File: src/rtl/call_stack_pkg.sv
// Shared definitions for the return-address stack.
// Full-push policy codes and modulo-depth pointer helpers.
package call_stack_pkg;

  localparam int OVF_SATURATE = 0;
  localparam int OVF_WRAP     = 1;

  // Compare-and-wrap so that non power-of-two depths work.
  function automatic int cs_inc(input int ptr, input int depth);
    return (ptr == depth - 1) ? 0 : ptr + 1;
  endfunction

  function automatic int cs_dec(input int ptr, input int depth);
    return (ptr == 0) ? depth - 1 : ptr - 1;
  endfunction

endpackage

File: src/rtl/call_stack_mem.sv
// DEPTH x WIDTH register array for the call stack.
// Ports: clk, we/waddr/wdata (sync write), raddr/rdata (async read).
module call_stack_mem #(
  parameter int WIDTH = 32,
  parameter int DEPTH = 8,
  parameter int AW    = $clog2(DEPTH)
) (
  input  logic             clk,
  input  logic             we,
  input  logic [AW-1:0]    waddr,
  input  logic [WIDTH-1:0] wdata,
  input  logic [AW-1:0]    raddr,
  output logic [WIDTH-1:0] rdata
);

  logic [WIDTH-1:0] mem [DEPTH];

  always_ff @(posedge clk) begin
    if (we) mem[waddr] <= wdata;
  end

  assign rdata = mem[raddr];

endmodule

File: src/rtl/call_stack.sv
// Parametrised return-address stack: push/pop/replace, clear, sticky flags.
// Ports: clk, rst_n, push, pop, clear, dado -> saida, count, empty, full, ovrflw, undrflw.
module call_stack
  import call_stack_pkg::*;
#(
  parameter int WIDTH    = 32,
  parameter int DEPTH    = 8,
  parameter int OVF_MODE = OVF_SATURATE
) (
  input  logic                       clk,
  input  logic                       rst_n,
  input  logic                       push,
  input  logic                       pop,
  input  logic                       clear,
  input  logic [WIDTH-1:0]           dado,
  output logic [WIDTH-1:0]           saida,
  output logic [$clog2(DEPTH+1)-1:0] count,
  output logic                       empty,
  output logic                       full,
  output logic                       ovrflw,
  output logic                       undrflw
);

  localparam int PW = $clog2(DEPTH);
  localparam int CW = $clog2(DEPTH + 1);

  logic [PW-1:0]    topQ, topD, topInc, topDec, wrAddr;
  logic [CW-1:0]    cntQ, cntD;
  logic             ovfQ, ovfD, unfQ, unfD;
  logic             wrEn, isEmpty, isFull;
  logic             opRep, opPush, opPop;
  logic [WIDTH-1:0] rdData;

  assign topInc = PW'(cs_inc(int'(topQ), DEPTH));
  assign topDec = PW'(cs_dec(int'(topQ), DEPTH));

  assign isEmpty = (cntQ == '0);
  assign isFull  = (cntQ == CW'(DEPTH));

  // Mutually exclusive operation decode; clear wins.
  // Push+pop on an empty stack falls into opPush.
  assign opRep  = !clear && push && pop && !isEmpty;
  assign opPush = !clear && push && !(pop && !isEmpty);
  assign opPop  = !clear && pop && !push;

  always_comb begin
    topD   = topQ;
    cntD   = cntQ;
    ovfD   = ovfQ;
    unfD   = unfQ;
    wrEn   = 1'b0;
    wrAddr = topQ;
    unique case (1'b1)
      clear: begin
        topD = '0;
        cntD = '0;
        ovfD = 1'b0;
        unfD = 1'b0;
      end
      opRep: begin
        wrEn   = 1'b1;
        wrAddr = topQ;
      end
      opPush: begin
        if (pop) unfD = 1'b1;
        if (!isFull) begin
          topD   = topInc;
          cntD   = cntQ + CW'(1);
          wrEn   = 1'b1;
          wrAddr = topInc;
        end else begin
          ovfD = 1'b1;
          if (OVF_MODE == OVF_WRAP) begin
            topD   = topInc;
            wrEn   = 1'b1;
            wrAddr = topInc;
          end
        end
      end
      opPop: begin
        if (isEmpty) begin
          unfD = 1'b1;
        end else begin
          topD = topDec;
          cntD = cntQ - CW'(1);
        end
      end
      default: ;
    endcase
  end

  always_ff @(posedge clk or negedge rst_n) begin
    if (!rst_n) begin
      topQ <= '0;
      cntQ <= '0;
      ovfQ <= 1'b0;
      unfQ <= 1'b0;
    end else begin
      topQ <= topD;
      cntQ <= cntD;
      ovfQ <= ovfD;
      unfQ <= unfD;
    end
  end

  call_stack_mem #(
    .WIDTH(WIDTH),
    .DEPTH(DEPTH),
    .AW   (PW)
  ) uMem (
    .clk  (clk),
    .we   (wrEn),
    .waddr(wrAddr),
    .wdata(dado),
    .raddr(topQ),
    .rdata(rdData)
  );

  assign saida   = isEmpty ? '0 : rdData;
  assign count   = cntQ;
  assign empty   = isEmpty;
  assign full    = isFull;
  assign ovrflw  = ovfQ;
  assign undrflw = unfQ;

endmodule

File: config.mk
export PLATFORM = asap7
export DESIGN_NAME = call_stack
export DESIGN_NICKNAME = d
export VERILOG_FILES = /design/src/rtl/call_stack_pkg.sv /design/src/rtl/call_stack_mem.sv /design/src/rtl/call_stack.sv
export SDC_FILE = /design/constraint.sdc
export NUM_CORES = 1
export LEC_CHECK = 0
export BUFFER_PORTS_ARGS = -buffer_cell BUFx2_ASAP7_75t_R
export CAP_MARGIN = 30
export CORE_ASPECT_RATIO = 1.5
export CORE_MARGIN = 1.2
export CORE_UTILIZATION = 66
export CORNER = TC
export CTS_CLUSTER_SIZE = 25
export DETAILED_ROUTE_END_ITERATION = 10
export PLACE_DENSITY_LB_ADDON = 0.12
export SETUP_SLACK_MARGIN = 5.0
export SYNTH_ARGS = -nofsm -noshare
export SYNTH_HDL_FRONTEND = slang
export SYNTH_HIERARCHICAL = 1
export SYNTH_MINIMUM_KEEP_SIZE = 0
export SYNTH_SLANG_ARGS = --single-unit
File: constraint.sdc
# times in ps, capacitances in fF
create_clock -name clk -period 1035 [get_ports clk]
set_input_delay 207 -clock clk [delete_from_list [all_inputs] [get_ports clk]]
set_output_delay 207 -clock clk [all_outputs]
set_load 1 [all_outputs]
After elaboration in Yosys (flattened, before gate mapping)
Memory sizes are Yosys's and may differ from the RTL's.
Index checks and enable logic that the tools add are counted.
Word-level totals
  memories: 1
  bits in registers: 9
  RAM bits: 256
  output and inout port bits: 40
  logic and storage cells: 54
  input bits: 37
Cells by class
  reductions and logical operators: 19
  muxes and demuxes: 19
  add/subtract/negate cells: 4
  eq/ne operators: 7
Memory list
  uMem.mem: depth 8, bits a word 32, read ports 1, clocked after Yosys merged registers in 0, write ports 1, RTL line call_stack_mem.sv:16  | logic [WIDTH-1:0] mem [DEPTH];
Operators with widths (number)
  32-bit two-way mux: 1
  3-bit two-way mux: 5
  4-bit one-hot mux with 3 select lines: 1
  2-bit inequality test (second input constant): 5
  3-bit one-hot mux with 3 select lines: 1
  4-bit two-way mux: 2
  1-bit logical AND: 7
  1-bit two-way mux: 6
  3-bit AND reduction: 2
  4-bit by 1-bit adder with 4-bit output (second input constant): 1
  4-bit == test (second input constant): 1
  1-bit zero test: 4
  4-bit zero test: 1
  1-bit one-hot mux with 2 select lines: 2
  2-bit AND reduction: 2
  4-bit by 1-bit subtractor with 4-bit output (second input constant): 1
  3-bit by 1-bit adder with 3-bit output (second input constant): 1
  3-bit by 1-bit == test with 1-bit output (second input constant): 1
  3-bit zero test: 1
  1-bit one-hot mux with 3 select lines: 1
  3-bit nonzero test: 1
  3-bit by 1-bit subtractor with 3-bit output (second input constant): 1
  2-bit nonzero test: 1

Logic depth before layout (Yosys ltp)
Gate-level depths: netlist of run 1.
  depth in word-level cells: 8
  depth in mapped cells: 13

Hierarchy
Netlist of run 1, hierarchy kept.
Modules (own cells, without submodules)
  call_stack_mem: area an instance 165.818 um^2, cells an instance 1298, seq. area each 74.650 um^2, times used 1
  call_stack: area an instance 13.341 um^2, cells an instance 118, seq. area each 3.412 um^2, times used 1

Worst setup path after synthesis of run 1
No wires, ideal clock.
  kind: input -> register
  start point: input pop
  end point: memory uMem.mem[3][10]
  buffers on the path: 3
  data arrival time: 494.8 ps
  data required time: 1029.2 ps
  path slack: 534.4 ps
  stages: 11
  cell sequence: INVx1 > OA211x2 > BUFx6f > AND4x1 > XNOR2x2 > INVx1 > AND4x1 > BUFx3 > BUFx3 > NOR2x1 > AO21x1
On the way
  elaborated cells between the ends (all ways): 9
RTL lines
  start, declared: RTL line call_stack.sv:13  | input logic pop,
  1-bit logical AND: RTL line call_stack.sv:43  | assign opPush = !clear && push && !(pop && !isEmpty);
  1-bit zero test: RTL line call_stack.sv:43
  1-bit logical AND: RTL line call_stack.sv:43
  3-bit two-way mux: RTL line call_stack.sv:53  | unique case (1'b1)
  via wrAddr[2]: RTL line call_stack.sv:27  | logic [PW-1:0] topQ, topD, topInc, topDec, wrAddr;
  end, declared: RTL line call_stack_mem.sv:16
The timed path passes the listed nets, and every way through them passes these cells.

Worst setup path after layout of run 1
  start point: register topQ[1]
  end point: output saida[22]
On the way
  cells in the longest elaborated chain, start to end: 2
RTL lines
  start, declared: RTL line call_stack.sv:27
  start signal, assigned: RTL line call_stack.sv:99  | topQ <= topD;
  memory 8 x 32 bit
  via rdData[22]: RTL line call_stack.sv:32  | logic [WIDTH-1:0] rdData;
  32-bit two-way mux: RTL line call_stack.sv:119  | assign saida = isEmpty ? '0 : rdData;
  end, declared: RTL line call_stack.sv:16  | output logic [WIDTH-1:0] saida,
The timed path passes the listed nets, and every way through them passes these cells.

==> impl_metrics.py, run 1 <==
metrics = {
    "drt": {
        "vias": 11200,
        "initialDrtViolationCount": 310,
        "vias_per_cell": 6.99,
        "wl_m2_microns": 1220,
        "wl_m3_microns": 1610,
        "wl_per_cell_microns": 1.95,
        "totalWireLength_microns": 3140,
        "route.m4.wl_microns": 227,
        "final_antenna_net_count": 0,
        "drc": 0,
        "drt-pass1-iter-count": 3,
    },
    "placed_design": {
        "hpwl_microns": 1790,
        "numPortBuffers": 76,
        "gp_congestion": 0.529,
    },
    "die": {
        "die-area_sq_um": 358,
        "die_y_microns": 22.6,
        "die-width_microns": 15.9,
        "core_sq_um": 268,
        "rows": 74,
        "top_level_ports": 77,
        "start_util_pct": 67.0,
    },
    "setup_path": {
        "cp_max_fo": 130,
        "slowest_stage": "DFFASRHQNx1",
        "critPathRequiredTime_ps": 828,
        "endpoint_kind": "output port",
        "startpoint_type": "flip-flop",
        "crit_start": "topQ[1]$_DFFE_PN0P_",
        "r2r_start": "topQ[1]$_DFFE_PN0P_",
        "cp.arrival_ps": 589,
        "crit_type": "reg -> out",
        "slowest_delay_ps": 85,
        "crit_chain": "INVx4 > BUFx10 > OA211x2 > OR4x1 > AND2x2 > BUFx2",
    },
    "timing": {
        "finalSetupTns_ps": 0,
        "setup_violations": 0,
        "period_needed_ps": 796,
        "max_slew_margin_pct": 10.5,
        "tightest_slew_ps": 286,
        "finalHoldViolCount": 0,
        "clock.fmax_ghz": 1.26,
        "timing.final.crit_share_pct": 76.9,
        "finClkSkew_ps": 7.32,
        "drv_slew": 0,
        "grt_setup_unrepaired": "false",
    },
    "min_path": {
        "hp-class": "reg -> reg",
        "hold_start": "ovrflw$_DFFE_PN0P_",
    },
    "power": {
        "leakage_nw": 152,
        "power_mw": 1.55,
        "ir_drop_v": 0.00285,
        "p_per_area_nw_per_um2": 8230,
    },
    "clock_tree": {
        "cts_setup_buffers": 0,
        "clkSinkCount": 265,
        "clockRootBuffer": "BUFx4",
        "numCtsBuffers": 29,
        "hold_buffers": 0,
        "ctsLongestPathBuffers": 3,
        "clk_latency_ps": 102,
        "tritoncts": "built",
        "clkTransAtPathRegs_ps": 17,
        "h-tree-depth": 1,
        "post_cts_resized": 0,
    },
    "grt": {
        "grt_use_total_pct": 10.6,
        "grt_max_degree": 131,
        "grt_pass1_wl_microns": 5030,
        "grt_pass1_vias": 10700,
        "grt.overflow.total": 0,
    },
    "synthesis": {
        "yosysWarnings": 33,
        "ys_top_cells_by_area": "DFFHQNx1 42%, NOR2x1 13%, AO21x1 13%",
        "syn_avg_cell_area_sq_um": 0.127,
        "yosysSeqAreaShare_pct": 43.6,
        "synth_cell_type_count": 34,
        "synthCells": 1416,
        "synth_top_area_share_pct": 41.7,
        "netlist_area_sq_um": 179,
        "synth.largest_area_cell": "DFFHQNx1",
        "ys_seq_elements": 265,
    },
    "layout": {
        "drive_gt1_share_pct": 22.2,
        "final_util_pct": 70.3,
        "final_nets": 1480,
        "areaGrowthSynthToFinish_pct": 5.06,
        "antenna_cells": 0,
        "fillers": 1465,
    },
    "status": {
        "outcome": "complete, no violations",
    },
    "flow_run": {
        "maxCapViolations": 0,
    },
}
[registers in the layout, indices dropped and copies added (netlist names)]
signal    count
count         4
ovrflw        1
topQ          3
uMem/mem    256
undrflw       1
[worst max-delay path, delay by kind of cell (launching register included)]
kind | cells | cell delay (ps)
compound gates | 1 | 81
flops | 1 | 85
buf+inv | 3 | 152
simple gates | 2 | 62
[cell usage in the layout, fill, tap and decap left out, drive strengths merged]
master and n:
TIEHI 9, OA21 5, AND2 37, OR4 34, AO221 1, FA 1, AND3 4, DFFASRHQN 9
BUF 138, AOI21 1, DFFHQN 256, XNOR2 2, INV 151, AO21 267, NAND2 133, AOI22 1
AND4 8, AO32 1, AO22 1, OAI21 1, OA31 1, OR3 3, OA211 130, OA22 2
NOR2 265
[worst paths after layout]
check                                       endpoint  slack (ps)  cells after the start
min in group asynchronous       count[3]$_DFFE_PN0P_         101                      1
min reg2reg                       ovrflw$_DFFE_PN0P_          70                      2
max reg2reg                uMem/mem[2][15]$_DFFE_PP_         370                      9
max                                        saida[22]         239                      6
max in group asynchronous         ovrflw$_DFFE_PN0P_         915                      1
min                               ovrflw$_DFFE_PN0P_          70                      2
[layout make-up]
cell class,count,area [sq um],share of cell area [%]
inverters,150,6.66,3.54
repair buffers,89,7.79,4.14
tie cells,9,0.394,0.209
clock inverters,1,0.0729,0.0387
clock buffers,49,6.93,3.68
multi-input cells,898,84.0,44.6
flip-flops and latches,265,78.1,41.5
well taps,148,4.32,2.29
[synthesized netlist by cell type]
cell type / number
AOI22x1: 1
AND4x1: 8
OR4x1: 34
INVx2: 1
NAND2x1: 132
BUFx3: 27
AO21x2: 3
AO21x1: 264
TIEHIx1: 1
BUFx2: 53
OA31x2: 1
INVx1: 148
AND3x4: 1
NAND2x2: 1
AO22x1: 1
OR3x1: 3
BUFx12f: 10
AND2x2: 37
OAI21x1: 1
NOR2x1: 265
BUFx4f: 6
AND3x1: 3
AO221x1: 1
OA211x2: 130
INVx4: 1
AOI21x1: 1
XNOR2x2: 2
BUFx6f: 6
DFFASRHQNx1: 9
DFFHQNx1: 256
AO32x1: 1
OA21x2: 5
OA22x2: 2
FAx1: 1
[stage by stage]
stage                     setup slack, ps  cell area (sq um)  hold slack (ps)  std cells
final                                 239                188             69.7       1609
after global routing                  241                188             71.3       1609
after CTS                             285                187             70.0       1607
after detailed placement              364                180             69.9       1557
after global placement                374                180             70.0       1556
after floorplan                       534                180             69.1       1424
[power breakdown]
group | switching (mW) | internal, mW
Combinational | 0.274 | 0.351
Clock | 0.103 | 0.121
Sequential | 0.118 | 0.582
Total | 0.495 | 1.05
[metal layers]
layer,vias to the layer above,share of wire [%],track usage [%]
M1,4694,-,-
M2,6059,39,23.3
M3,427,51,23.4
M4,69,7.2,2.10
M5,0,2.7,2.45
M6,0,0,0
M7,-,0,0
[kinds of logic after synthesis]
group	count (synthesis)	share of synthesized area (%)
AO/OA/AOI/OAI	411	22.5
other	1	0.0244
AND/OR/NAND/NOR	484	24.1
adder cells (fa/ha/maj)	1	0.114
flip-flops	265	43.6
XOR/XNOR	2	0.179
buffers and inverters	252	9.51
Power figures use the tool's default switching activity.
==> run 2: changes to the inputs <==
--- a/config.mk
+++ b/config.mk
@@ -9,7 +9,7 @@
 export CAP_MARGIN = 30
 export CORE_ASPECT_RATIO = 1.5
 export CORE_MARGIN = 1.2
-export CORE_UTILIZATION = 66
+export CORE_UTILIZATION = 55
 export CORNER = TC
 export CTS_CLUSTER_SIZE = 25
 export DETAILED_ROUTE_END_ITERATION = 10
==> constraint.sdc (replaced) <==
# times in ps, capacitances in fF
create_clock -name clk -period 730 [get_ports clk]
set_input_delay 146 -clock clk [delete_from_list [all_inputs] [get_ports clk]]
set_output_delay 146 -clock clk [all_outputs]
set_load 1 [all_outputs]
==> impl_metrics.py, run 2 (synthesized netlist as in run 1, its figures left out) <==
metrics = {
    "placed_design": {
        "numPortBuffers": 76,
        "hpwl_microns": 1900,
        "gp_congestion": 0.521,
    },
    "die": {
        "top_level_ports": 77,
        "rows": 81,
        "die_y_microns": 24.5,
        "die-width_microns": 17.1,
        "core_sq_um": 321,
        "die-area_sq_um": 420,
        "start_util_pct": 55.8,
    },
    "drt": {
        "totalWireLength_microns": 3200,
        "initialDrtViolationCount": 260,
        "vias": 11100,
        "wl_m2_microns": 1320,
        "drt-pass1-iter-count": 3,
        "drc": 0,
        "top_layer": "M5",
        "final_antenna_net_count": 0,
        "wl_per_cell_microns": 1.99,
        "wl_m3_microns": 1660,
        "route.m4.wl_microns": 152,
        "vias_per_cell": 6.91,
    },
    "setup_path": {
        "r2r_cells": 11,
        "slowest_stage": "NOR2x1",
        "crit_type": "reg -> out",
        "r2r_slack_ps": 216,
        "critPathRequiredTime_ps": 584,
        "cp.arrival_ps": 499,
        "slowest_delay_ps": 107,
        "crit-reg2reg-capture": "uMem/mem[4][16]$_DFFE_PP_",
        "cp_max_fo": 32,
        "crit_chain": "INVx1 > NOR2x1 > OA211x2 > OR4x1 > AND2x2 > BUFx2",
        "r2r_start": "count[0]$_DFFE_PN0P_",
        "endpoint_kind": "output port",
        "startpoint_type": "flip-flop",
    },
    "power": {
        "ir_drop_v": 0.00320,
        "leakage_nw": 153,
        "p_per_area_nw_per_um2": 11600,
    },
    "clock_tree": {
        "clockRootBuffer": "BUFx8",
        "clkSinkCount": 265,
        "ctsLongestPathBuffers": 3,
        "numCtsBuffers": 15,
        "cts_setup_buffers": 0,
        "post_cts_resized": 0,
        "clk_latency_ps": 85,
        "h-tree-depth": 1,
        "hold_buffers": 0,
        "clkTransAtPathRegs_ps": 18,
        "tritoncts": "built",
    },
    "grt": {
        "grt_max_degree": 67,
        "grt_use_total_pct": 8.96,
        "grt_pass1_wl_microns": 5040,
        "grt.overflow.total": 0,
        "grt_pass1_vias": 10400,
    },
    "status": {
        "outcome": "complete, no violations",
    },
    "layout": {
        "final_nets": 1475,
        "largest_register_ffs": 256,
        "drive_gt1_share_pct": 21.3,
        "final_common_cell": "NOR2x1",
        "regMostFlops": "uMem/mem",
        "antenna_cells": 0,
        "areaGrowthSynthToFinish_pct": 4.94,
        "fillers": 1780,
        "final_cell_mix": "265 x NOR2x1, 264 x AO21x1, 256 x DFFHQNx1",
    },
    "timing": {
        "grt_setup_unrepaired": "false",
        "setup_violations": 0,
        "timing.final.crit_share_pct": 88.3,
        "finalHoldViolCount": 0,
        "drv_slew": 0,
        "max_slew_margin_pct": 22.2,
        "finalSetupTns_ps": 0,
        "period_needed_ps": 645,
        "whs_ps": 56.6,
        "clock.fmax_ghz": 1.55,
        "finClkSkew_ps": 8.69,
        "tightest_slew_ps": 249,
    },
    "min_path": {
        "hp-class": "in -> async",
    },
    "flow_run": {
        "maxCapViolations": 0,
    },
}
[run 2: changes by cell type in the layout (fill, tap and decap cells not counted), sizes merged]
cell,before,now
BUF,138,120
INV,151,152
[run 2: critical path, delay by kind of cell, from the launching register on]
family,cells,cell delay (ps)
flip-flops,1,82
AND/OR/NAND/NOR,3,173
buffers and inverters,2,62
AO/OA/AOI/OAI,1,88
[run 2: layer usage]
layer  GRT usage, %  vias to the layer above
M7                0                        -
M6                0                        0
M5             1.64                        0
M4             1.43                       52
M3             20.5                      327
M2             19.4                     6048
M1                -                     4672
[run 2: worst max-delay path by stage]
stage,start,to,slack [ps],cells after the start
floorplan,pop,uMem/mem[3][10]$_DFFE_PP_,290,11
global placement,pop,uMem/mem[4][12]$_DFFE_PP_,179,9
detailed placement,pop,uMem/mem[4][15]$_DFFE_PP_,173,9
CTS,topQ[0]$_DFFE_PN0P_,saida[31],82,7
global route,topQ[0]$_DFFE_PN0P_,saida[20],64,7
finish,topQ[0]$_DFFE_PN0P_,saida[28],85,6
[run 2: final cells by class]
class / instances / area, sq um / share of cell area [%]
inverters: 150 / 6.66 / 3.54
clock buffers: 22 / 5.19 / 2.76
flip-flops and latches: 265 / 78.1 / 41.5
repair buffers: 98 / 8.75 / 4.65
well taps: 162 / 4.72 / 2.51
multi-input cells: 898 / 84.0 / 44.7
clock inverters: 2 / 0.219 / 0.116
tie cells: 9 / 0.394 / 0.209
[run 2: where the power goes]
group          switching, mW  leakage, nW  internal [mW]  total [mW]
clock network          0.145         8.16          0.148       0.293
logic                  0.389         84.5          0.500       0.889
registers              0.166         60.0          0.825       0.991
total                  0.700          153           1.47        2.17
[run 2: metrics by stage]
stage | setup WS [ps] | power, mW | util, % | area (sq um) | cells
after floorplan | 290 | 1.80 | - | 180 | 1424
after global placement | 179 | 1.89 | 56.6 | 182 | 1580
after detailed placement | 173 | 1.89 | 56.6 | 182 | 1580
after CTS | 82.5 | 2.18 | 58.3 | 187 | 1604
after global routing | 63.8 | 2.25 | 58.5 | 188 | 1606
final | 85.5 | 2.17 | 58.5 | 188 | 1606
==> run 3: changes to the inputs <==
--- a/config.mk
+++ b/config.mk
@@ -13,6 +13,7 @@
 export CORNER = TC
 export CTS_CLUSTER_SIZE = 25
 export DETAILED_ROUTE_END_ITERATION = 10
+export MAX_ROUTING_LAYER = M5
 export PLACE_DENSITY_LB_ADDON = 0.12
 export SETUP_SLACK_MARGIN = 5.0
 export SYNTH_ARGS = -nofsm -noshare
==> impl_metrics.py, run 3 (synthesized netlist as in run 1, its figures left out) <==
metrics = {
    "status": {
        "outcome": "complete, no violations",
    },
    "drt": {
        "drt-pass1-iter-count": 4,
        "vias_per_cell": 6.89,
        "totalWireLength_microns": 3140,
        "top_layer": "M5",
        "wl_m2_microns": 1300,
        "final_antenna_net_count": 0,
        "initialDrtViolationCount": 332,
        "route.m4.wl_microns": 156,
        "vias": 11000,
        "wl_per_cell_microns": 1.96,
        "wl_m3_microns": 1620,
        "drc": 0,
    },
    "clock_tree": {
        "clockRootBuffer": "BUFx8",
        "post_cts_resized": 0,
        "numCtsBuffers": 15,
        "cts_setup_buffers": 0,
        "clkTransAtPathRegs_ps": 17,
        "h-tree-depth": 1,
        "clkSinkCount": 265,
        "ctsLongestPathBuffers": 3,
        "clk_latency_ps": 84,
        "tritoncts": "built",
        "hold_buffers": 0,
    },
    "timing": {
        "finalSetupTns_ps": 0,
        "timing.final.crit_share_pct": 87.6,
        "finalHoldViolCount": 0,
        "grt_setup_unrepaired": "false",
        "clock.fmax_ghz": 1.56,
        "drv_slew": 0,
        "max_slew_margin_pct": 24.7,
        "period_needed_ps": 640,
        "setup_violations": 0,
        "tightest_slew_ps": 241,
        "finClkSkew_ps": 7.52,
    },
    "grt": {
        "grt_pass1_vias": 10400,
        "grt.overflow.total": 0,
        "grt_use_total_pct": 11.6,
        "grt_pass1_wl_microns": 5030,
        "grt_max_degree": 72,
    },
    "layout": {
        "fin_cells": 1602,
        "areaGrowthSynthToFinish_pct": 4.98,
        "drive_gt1_share_pct": 21.0,
        "final_nets": 1470,
        "regMostFlops": "uMem/mem",
        "final_common_cell": "NOR2x1",
        "antenna_cells": 0,
        "largest_register_ffs": 256,
        "final_cell_mix": "265 x NOR2x1, 264 x AO21x1, 256 x DFFHQNx1",
        "fillers": 1764,
    },
    "setup_path": {
        "crit-reg2reg-capture": "uMem/mem[1][19]$_DFFE_PP_",
        "r2r_cells": 11,
        "startpoint_type": "flip-flop",
        "endpoint_kind": "output port",
        "crit_start": "topQ[0]$_DFFE_PN0P_",
        "cp.arrival_ps": 494,
        "cp-endpoint": "saida[20]",
        "cp_max_fo": 32,
        "critPathRequiredTime_ps": 584,
        "r2r_slack_ps": 161,
        "r2r_start": "count[0]$_DFFE_PN0P_",
        "crit_type": "reg -> out",
    },
    "die": {
        "die-width_microns": 17.1,
        "die-area_sq_um": 420,
        "start_util_pct": 55.8,
        "top_level_ports": 77,
        "rows": 81,
        "core_sq_um": 321,
        "die_y_microns": 24.5,
    },
    "power": {
        "ir_drop_v": 0.00370,
        "leakage_nw": 153,
        "p_per_area_nw_per_um2": 11600,
    },
    "placed_design": {
        "hpwl_microns": 1870,
        "gp_congestion": 0.563,
        "placedCellCount": 1575,
        "numPortBuffers": 76,
    },
    "min_path": {
        "hp-class": "in -> async",
    },
    "flow_run": {
        "maxCapViolations": 0,
    },
}
## run 3: cell type report
cell class	instances	area, sq um	share of cell area (%)
repair buffers	93	8.31	4.42
clock inverters	3	0.321	0.171
tie cells	9	0.394	0.209
inverters	150	6.66	3.54
flip-flops and latches	265	78.1	41.5
multi-input cells	898	84.0	44.7
clock buffers	22	5.60	2.98
well taps	162	4.72	2.51
## run 3: metal layers
| layer | up-vias | track usage [%] |
|---|---|---|
| M1 | 4663 | - |
| M5 | 0 | 1.38 |
| M7 | - | - |
| M6 | 0 | - |
| M4 | 57 | 1.57 |
| M3 | 313 | 20.1 |
| M2 | 6007 | 19.8 |
## run 3: per-stage QoR
step	area, sq um	util, %	total power, mW	hold slack (ps)	setup WS [ps]
3_3_place_gp	181	56.4	1.88	71.6	180
5_1_grt	188	58.6	2.26	54.4	72.0
4_1_cts	187	58.3	2.19	56.1	88.7
2_1_floorplan	180	-	1.80	69.1	290
3_5_place_dp	181	56.4	1.88	70.1	170
6_report	188	58.6	2.18	59.3	90.4
## run 3: report_power, final
part	switching [mW]	internal [mW]	leakage (nW)
combinational	0.385	0.495	84.0
sequential	0.165	0.824	60.0
clock	0.148	0.162	8.97
## run 3: how the worst min path moves through the flow
stage                                   from                        to  cells after the start
floorplan           uMem/mem[4][0]$_DFFE_PP_  uMem/mem[4][0]$_DFFE_PP_                      2
global placement    uMem/mem[1][2]$_DFFE_PP_  uMem/mem[1][2]$_DFFE_PP_                      2
detailed placement        ovrflw$_DFFE_PN0P_        ovrflw$_DFFE_PN0P_                      2
CTS                                    rst_n       topQ[1]$_DFFE_PN0P_                      1
global route                           rst_n       topQ[1]$_DFFE_PN0P_                      1
finish                                 rst_n       undrflw$_DFFE_PN0P_                      1
## run 3: critical path, cell delays in order, from the launching register on
cell and delay [ps]:
DFFASRHQNx1 82, INVx1 44, NOR2x1 102, OA211x2 87
OR4x1 39, AND2x2 21, BUFx2 21
